<file path="config.mk">
export PLATFORM = ihp-sg13g2
export DESIGN_NAME = interrupt_source_unit
export DESIGN_NICKNAME = d
export VERILOG_FILES = /design/src/rtl/interrupt_source_unit_pkg.sv /design/src/rtl/int_sync_ff.sv /design/src/rtl/interrupt_source_unit.sv
export SDC_FILE = /design/constraint.sdc
export NUM_CORES = 1
export LEC_CHECK = 0
export BUFFER_PORTS_ARGS = -buffer_cell sg13g2_buf_2
export CAP_MARGIN = 20
export CORE_UTILIZATION = 42
export DETAILED_ROUTE_END_ITERATION = 10
export GPL_ROUTABILITY_DRIVEN = 0
export PLACE_DENSITY = 0.6
export SYNTH_ARGS = -nofsm -noshare
export SYNTH_HDL_FRONTEND = slang
export SYNTH_SLANG_ARGS = --single-unit
</file>
<file path="constraint.sdc">
create_clock -name i_clk -period 5 [get_ports i_clk]
set_input_delay 0.25 -clock i_clk [delete_from_list [all_inputs] [get_ports i_clk]]
set_output_delay 0.25 -clock i_clk [all_outputs]
set_load 0.05 [all_outputs]
</file>
<file path="src/rtl/interrupt_source_unit_pkg.sv">
// Shared constants for the interrupt source unit: register map, mip bit positions, timer type.
package interrupt_source_unit_pkg;

  localparam int unsigned AddrMsip       = 32'h0000;
  localparam int unsigned AddrMtimecmpLo = 32'h4000;
  localparam int unsigned AddrMtimecmpHi = 32'h4004;
  localparam int unsigned AddrMtimeLo    = 32'hBFF8;
  localparam int unsigned AddrMtimeHi    = 32'hBFFC;

  localparam int unsigned IrqSsip = 1;
  localparam int unsigned IrqMsip = 3;
  localparam int unsigned IrqStip = 5;
  localparam int unsigned IrqMtip = 7;
  localparam int unsigned IrqSeip = 9;
  localparam int unsigned IrqMeip = 11;
  localparam int unsigned NumIrq  = 12;

  typedef logic [63:0] mtime_t;

endpackage

</file>
<file path="src/rtl/int_sync_ff.sv">
// Flop-chain synchroniser for one asynchronous level input; Depth flops from d_i to q_o.
module int_sync_ff #(
  parameter int unsigned Depth = 2
) (
  input  logic clk_i,
  input  logic rst_ni,
  input  logic d_i,
  output logic q_o
);

  logic [Depth-1:0] sync_q;

  always_ff @(posedge clk_i or negedge rst_ni) begin
    if (!rst_ni) begin
      sync_q <= '0;
    end else begin
      sync_q[0] <= d_i;
      for (int i = 1; i < Depth; i++) begin
        sync_q[i] <= sync_q[i-1];
      end
    end
  end

  assign q_o = sync_q[Depth-1];

endmodule

</file>
<file path="src/rtl/interrupt_source_unit.sv">
// Machine timer, msip, S-level pending bits and external lines -> registered mip-format vector.
// INT_SRC_EXT_SYNC_EN selects a 2-flop external-line synchroniser instead of a single capture flop.
module interrupt_source_unit
  import interrupt_source_unit_pkg::*;
#(
  parameter int unsigned TICK_DIV = 1,
  parameter int unsigned ADDR_W   = 16
) (
  input  logic              i_clk,
  input  logic              i_rst_n,
  input  logic              i_req_valid,
  output logic              o_req_ready,
  input  logic              i_req_we,
  input  logic [ADDR_W-1:0] i_req_addr,
  input  logic [31:0]       i_req_wdata,
  output logic              o_resp_valid,
  input  logic              i_resp_ready,
  output logic [31:0]       o_resp_data,
  output logic              o_resp_err,
  input  logic              i_ext_irq_m,
  input  logic              i_ext_irq_s,
  input  logic              i_sip_we,
  input  logic [11:0]       i_sip_wdata,
  output logic [11:0]       o_intp,
  output logic [63:0]       o_mtime
);

`ifdef INT_SRC_EXT_SYNC_EN
  localparam int unsigned SyncDepth = 2;
`else
  localparam int unsigned SyncDepth = 1;
`endif
  localparam int unsigned PreW = (TICK_DIV > 1) ? $clog2(TICK_DIV) : 1;

  mtime_t            mtime_q, mtime_d, mtimecmp_q, mtimecmp_d;
  logic [PreW-1:0]   presc_q, presc_d;
  logic              msip_q, msip_d, ssip_q, ssip_d, stip_q, stip_d, seip_sw_q, seip_sw_d;
  logic              resp_valid_q, resp_valid_d, resp_err_q, resp_err_d;
  logic [31:0]       resp_data_q, resp_data_d, rdata;
  logic              rerr;
  logic [NumIrq-1:0] intp_q, intp_d;
  logic              ext_m_sync, ext_s_sync;
  logic              acc, tick;
  logic              sel_msip, sel_cmp_lo, sel_cmp_hi, sel_mtime_lo, sel_mtime_hi;
  logic              unused_sip_wdata;

  int_sync_ff #(.Depth(SyncDepth)) u_sync_m (
    .clk_i  (i_clk),
    .rst_ni (i_rst_n),
    .d_i    (i_ext_irq_m),
    .q_o    (ext_m_sync)
  );

  int_sync_ff #(.Depth(SyncDepth)) u_sync_s (
    .clk_i  (i_clk),
    .rst_ni (i_rst_n),
    .d_i    (i_ext_irq_s),
    .q_o    (ext_s_sync)
  );

  assign o_req_ready  = ~resp_valid_q | i_resp_ready;
  assign acc          = i_req_valid & o_req_ready;
  assign tick         = (presc_q == PreW'(TICK_DIV - 1));
  assign sel_msip     = (i_req_addr == ADDR_W'(AddrMsip));
  assign sel_cmp_lo   = (i_req_addr == ADDR_W'(AddrMtimecmpLo));
  assign sel_cmp_hi   = (i_req_addr == ADDR_W'(AddrMtimecmpHi));
  assign sel_mtime_lo = (i_req_addr == ADDR_W'(AddrMtimeLo));
  assign sel_mtime_hi = (i_req_addr == ADDR_W'(AddrMtimeHi));
  assign unused_sip_wdata = ^{i_sip_wdata[11:10], i_sip_wdata[8:6], i_sip_wdata[4:2],
                              i_sip_wdata[0]};

  // Read data reflects pre-write, pre-increment register values.
  always_comb begin
    rdata = '0;
    rerr  = 1'b0;
    if (sel_msip)          rdata = {31'b0, msip_q};
    else if (sel_cmp_lo)   rdata = mtimecmp_q[31:0];
    else if (sel_cmp_hi)   rdata = mtimecmp_q[63:32];
    else if (sel_mtime_lo) rdata = mtime_q[31:0];
    else if (sel_mtime_hi) rdata = mtime_q[63:32];
    else                   rerr  = 1'b1;
  end

  always_comb begin
    presc_d      = tick ? '0 : presc_q + 1'b1;
    mtime_d      = mtime_q + mtime_t'(tick);
    mtimecmp_d   = mtimecmp_q;
    msip_d       = msip_q;
    ssip_d       = ssip_q;
    stip_d       = stip_q;
    seip_sw_d    = seip_sw_q;
    resp_valid_d = resp_valid_q;
    resp_data_d  = resp_data_q;
    resp_err_d   = resp_err_q;

    // A write to one mtime half replaces the tick for that cycle; no carry into the other half.
    if (acc && i_req_we) begin
      if (sel_mtime_lo) mtime_d = {mtime_q[63:32], i_req_wdata};
      if (sel_mtime_hi) mtime_d = {i_req_wdata, mtime_q[31:0]};
      if (sel_cmp_lo)   mtimecmp_d[31:0]  = i_req_wdata;
      if (sel_cmp_hi)   mtimecmp_d[63:32] = i_req_wdata;
      if (sel_msip)     msip_d = i_req_wdata[0];
    end

    if (i_sip_we) begin
      ssip_d    = i_sip_wdata[IrqSsip];
      stip_d    = i_sip_wdata[IrqStip];
      seip_sw_d = i_sip_wdata[IrqSeip];
    end

    if (acc) begin
      resp_valid_d = 1'b1;
      resp_data_d  = i_req_we ? '0 : rdata;
      resp_err_d   = rerr;
    end else if (i_resp_ready) begin
      resp_valid_d = 1'b0;
    end

    intp_d          = '0;
    intp_d[IrqSsip] = ssip_d;
    intp_d[IrqMsip] = msip_d;
    intp_d[IrqStip] = stip_d;
    intp_d[IrqMtip] = (mtime_d >= mtimecmp_d);
    intp_d[IrqSeip] = seip_sw_d | ext_s_sync;
    intp_d[IrqMeip] = ext_m_sync;
  end

  always_ff @(posedge i_clk or negedge i_rst_n) begin
    if (!i_rst_n) begin
      presc_q      <= '0;
      mtime_q      <= '0;
      mtimecmp_q   <= '1;
      msip_q       <= 1'b0;
      ssip_q       <= 1'b0;
      stip_q       <= 1'b0;
      seip_sw_q    <= 1'b0;
      resp_valid_q <= 1'b0;
      resp_data_q  <= '0;
      resp_err_q   <= 1'b0;
      intp_q       <= '0;
    end else begin
      presc_q      <= presc_d;
      mtime_q      <= mtime_d;
      mtimecmp_q   <= mtimecmp_d;
      msip_q       <= msip_d;
      ssip_q       <= ssip_d;
      stip_q       <= stip_d;
      seip_sw_q    <= seip_sw_d;
      resp_valid_q <= resp_valid_d;
      resp_data_q  <= resp_data_d;
      resp_err_q   <= resp_err_d;
      intp_q       <= intp_d;
    end
  end

  assign o_resp_valid = resp_valid_q;
  assign o_resp_data  = resp_data_q;
  assign o_resp_err   = resp_err_q;
  assign o_intp       = intp_q;
  assign o_mtime      = mtime_q;

endmodule

</file>
==> reports/metrics.csv <==
stage,metric,value,unit
place,hpwl,46670,um
global_routing,maximum_number_of_pins_on_one_net_before_global_route_repair,17,
sta,final_period_minus_worst_setup_slack,3.826,ns
worst_setup_path,required,5.24,ns
synth,combinational_family_with_the_most_area_after_synthesis,simple AND/OR/NAND/NOR gates,
drt,antenna_left,0,
synth,synthXorXnorAreaFrac,1.640,%
clock_tree,tritoncts,done,
synth,synth_cell_type_count,34,
synth,synth_warnings,1,
worst_setup_path,start_kind,flop,
worst_setup_path,setup_slack_of_the_worst_register_to_register_path,1.17,ns
cells_and_area,number_of_diodes,0,
drt,sum_of_routed_wire_length_over_all_layers,58050,um
clock_tree,cts-root-buf,sg13g2_buf_8,
global_routing,grt.busiest_layer,Metal2,
place,post-place-ws,1.183,ns
sta,number_of_max_fanout_violations_in_the_final_report,1,
die,nWellTaps,0,
synth,muxShareOfSynthArea,2.143,%
sta,worst_margin_slew,0.7386,ns
sta,final_hold_violation_count,0,
die,floorplan.die.width,250.3,um
die,floorplan.initialDensity,42.78,%
global_routing,first_pass_grt_wire_length,83960,um
worst_setup_path,critical_path_peak_fanout,8,
synth,synth.top_cell.area_share,43.02,%
clock_tree,ctsLongestPathBuffers,3,
sta,finalSetupTns,0,ns
worst_setup_path,timing.reg2reg.worst_path_depth,14,
sta,share_of_the_cycle_needed_by_the_critical_path_after_routing,76.52,%
sta,rsz0062_at_grt,no,
die,ios,179,
synth,simple_gate_fraction_of_synth_area,26.02,%
global_routing,grt_pass1_vias,10910,
cells_and_area,layout.nets,1652,
worst_setup_path,cp-startpoint,o_mtime[5],
synth,sequential_fraction_of_the_synthesis_area,43.02,%
synth,synth_area_leaders,"sg13g2_dfrbpq_1 43%, sg13g2_o21ai_1 8.1%, sg13g2_nand2_1 6.7%, sg13g2_a221oi_1 6.1%, sg13g2_nor2_1 4.9%",
die,floorplan.die_area,62660,um^2
worst_setup_path,critical_path.endpoint_type,flop,
global_routing,use_metal2,28.29,%
global_routing,use_metal4,0.3255,%
global_routing,grt_use_total,12.02,%
worst_setup_path,worstReg2RegEnd,o_intp[7],
clock_tree,quantity_of_gates_resized_following_cts,0,
cells_and_area,mostFrequentLayoutCell,sg13g2_nand2_1,
cells_and_area,finish.utilization,49.25,%
die,rows,56,
drt,post-route-drc-count,0,
run_status,outcome,finished with violations,
cells_and_area,area_taken_by_multi_input_logic_gates,9507,um^2
cells_and_area,finish.instance_area,22420,um^2
power,power_density,153.5,nW/um^2
synth,post_synth_inst_count,1372,
clock_tree,cts-buffers-inserted,49,
run_status,violations,max-fanout violations,
worst_setup_path,endpoint_of_the_most_critical_setup_path,o_intp[7],
synth,synthesized_area_fraction_occupied_by_ao_oa_aoi_and_oai_cells,19.02,%
clock_tree,cts.htree.levels,5,
sta,fmax,261.4,MHz
drt,vias_per_cell,7.083,
place,post_dp_cell_area,20820,um^2
clock_tree,clk_transition_reported_paths,0.03,ns
run,drv.max_cap_violation_count,0,
drt,route.detailed.wl_per_inst,36.44,um
global_routing,initial_antenna_violation_count,0,
worst_setup_path,worstPathArrival,4.06,ns
synth,ys_seq_elements,171,
clock_tree,clkLatencyLatePin,0.38,ns
drt,drt_pass1_iterations,5,
power,peak_vdd_ir,4.536,mV
global_routing,aggregate_global_routing_overflow,0,
sta,setup_viol_count_final,0,
synth,post_synthesis_cell_area,19470,um^2
clock_tree,clock-sinks,171,
die,die_h,250.3,um
drt,drtIter0Drc,860,
place,portBuffers,163,
cells_and_area,drive_above_1_share,13.87,%
synth,syn_avg_cell_area,14.19,um^2
cells_and_area,seqCellArea,8377,um^2
worst_setup_path,r2r_start,o_mtime[5],
min_path,min_path_type,primary input to flop,
sta,drv_slew,0,
cells_and_area,most-common-layout-cells,"180 x sg13g2_nand2_1, 174 x sg13g2_o21ai_1, 171 x sg13g2_dfrbpq_1, 164 x sg13g2_buf_2, 131 x sg13g2_nor2_1",
synth,cell_taking_the_most_area_after_synthesis,sg13g2_dfrbpq_1,
sta,finClkSkew,0.007827,ns
die,core_region_area,45520,um^2
sta,setup_ws,1.174,ns
drt,vias,11280,
power,power.static_leakage,1543,nW
cells_and_area,fillers,2776,
sta,slew_headroom,70.54,%
worst_setup_path,criticalPathCategory,flop to flop,
global_routing,groute.layer.metal3.usage,20.20,%
cells_and_area,area_growth,15.14,%
## registers in the layout (all words and copies together), names as in the netlist
| register | flops |
|---|---|
| mtimecmp_q | 64 |
| o_intp | 6 |
| o_mtime | 64 |
| o_resp_data | 32 |
| o_resp_err | 1 |
| o_resp_valid | 1 |
| seip_sw_q | 1 |
| u_sync_m.q_o | 1 |
| u_sync_s.q_o | 1 |
## report_power, final
part	internal (mW)	switching (mW)
sequential	1.83	0.00876
combinational	0.0484	0.121
clock	0.956	0.476
## logic make-up after synthesis
group | count (synthesis)
buffers and inverters | 230
AND/OR/NAND/NOR | 574
flip-flops | 171
AO/OA/AOI/OAI | 351
other | 1
multiplexers | 23
XOR/XNOR | 22
## stage by stage
step           hold WS (ns)  power [mW]  std cells
6_report            0.06925       3.442       1593
5_1_grt             0.03179       3.526       1593
4_1_cts             0.03898       3.445       1593
3_5_place_dp         0.1842       2.021       1531
3_3_place_gp         0.1841       2.020       1531
2_1_floorplan        0.1836       1.942       1377
## worst min path at each step
stage,start,cells after the start,to
floorplan,u_sync_m.q_o,0,o_intp[11]
detailed placement,u_sync_m.q_o,0,o_intp[11]
global placement,u_sync_m.q_o,0,o_intp[11]
global route,i_sip_wdata[5],2,o_intp[5]
CTS,i_sip_wdata[5],2,o_intp[5]
finish,i_sip_wdata[5],2,o_intp[5]
## Yosys cell counts
library cell     count
sg13g2_nor2b_1       8
sg13g2_nand2_1     180
sg13g2_nor4_1       36
sg13g2_or4_2         1
sg13g2_a22oi_1      23
sg13g2_and3_1       13
sg13g2_nor4_2        5
sg13g2_a221oi_1     82
sg13g2_dfrbpq_1    171
sg13g2_mux2_1       23
sg13g2_nand3_1      50
sg13g2_or3_1         8
sg13g2_nand3b_1      4
sg13g2_buf_2        24
sg13g2_nand2b_1      6
sg13g2_nand4_1      43
sg13g2_tielo         1
sg13g2_a21o_1        9
sg13g2_nor3_2        1
sg13g2_nor3_1       25
sg13g2_o21ai_1     174
sg13g2_nand2_2       1
sg13g2_xnor2_1      16
sg13g2_or2_1        11
sg13g2_a21oi_1      63
sg13g2_buf_1        98
sg13g2_xor2_1        6
sg13g2_inv_1       104
sg13g2_or4_1        12
sg13g2_and2_1       31
sg13g2_buf_4         1
sg13g2_buf_8         3
sg13g2_nor2_1      131
sg13g2_and4_1        8
## critical path: stages, from the launching register on
cell	delay, ns
sg13g2_dfrbpq_1	0.25
sg13g2_nand4_1	0.38
sg13g2_nor4_1	0.32
sg13g2_buf_1	0.26
sg13g2_and4_1	0.34
sg13g2_buf_1	0.21
sg13g2_a21oi_1	0.11
sg13g2_nor4_2	0.26
sg13g2_xnor2_1	0.15
sg13g2_nand3b_1	0.11
sg13g2_nor4_1	0.41
sg13g2_nand4_1	0.42
sg13g2_nor3_2	0.17
sg13g2_nand4_1	0.18
sg13g2_nand3_1	0.12
## cell type report
type,instances,share of cell area (%)
Tie cell,6,0.1942
Sequential cell,171,37.36
Clock inverter,11,0.2671
Inverter,104,2.525
Multi-Input combinational cell,970,42.41
Timing Repair Buffer,282,10.54
Clock buffer,49,6.709
## what timing repair did
| action | 4_1_cts | 5_1_grt |
|---|---|---|
| setup endpoints to repair | 0 | 0 |
| endpoints found under the hold margin | 2 | 0 |
| setup buffers | 0 | 0 |
| hold buffers | 2 | 0 |
## metal layers
layer	share of wire [%]	routed length, um
Metal5	0.31	181
Metal4	6.1	3539
Metal3	47	27130
Metal2	47	27200
(Power assumes the default switching activity.)
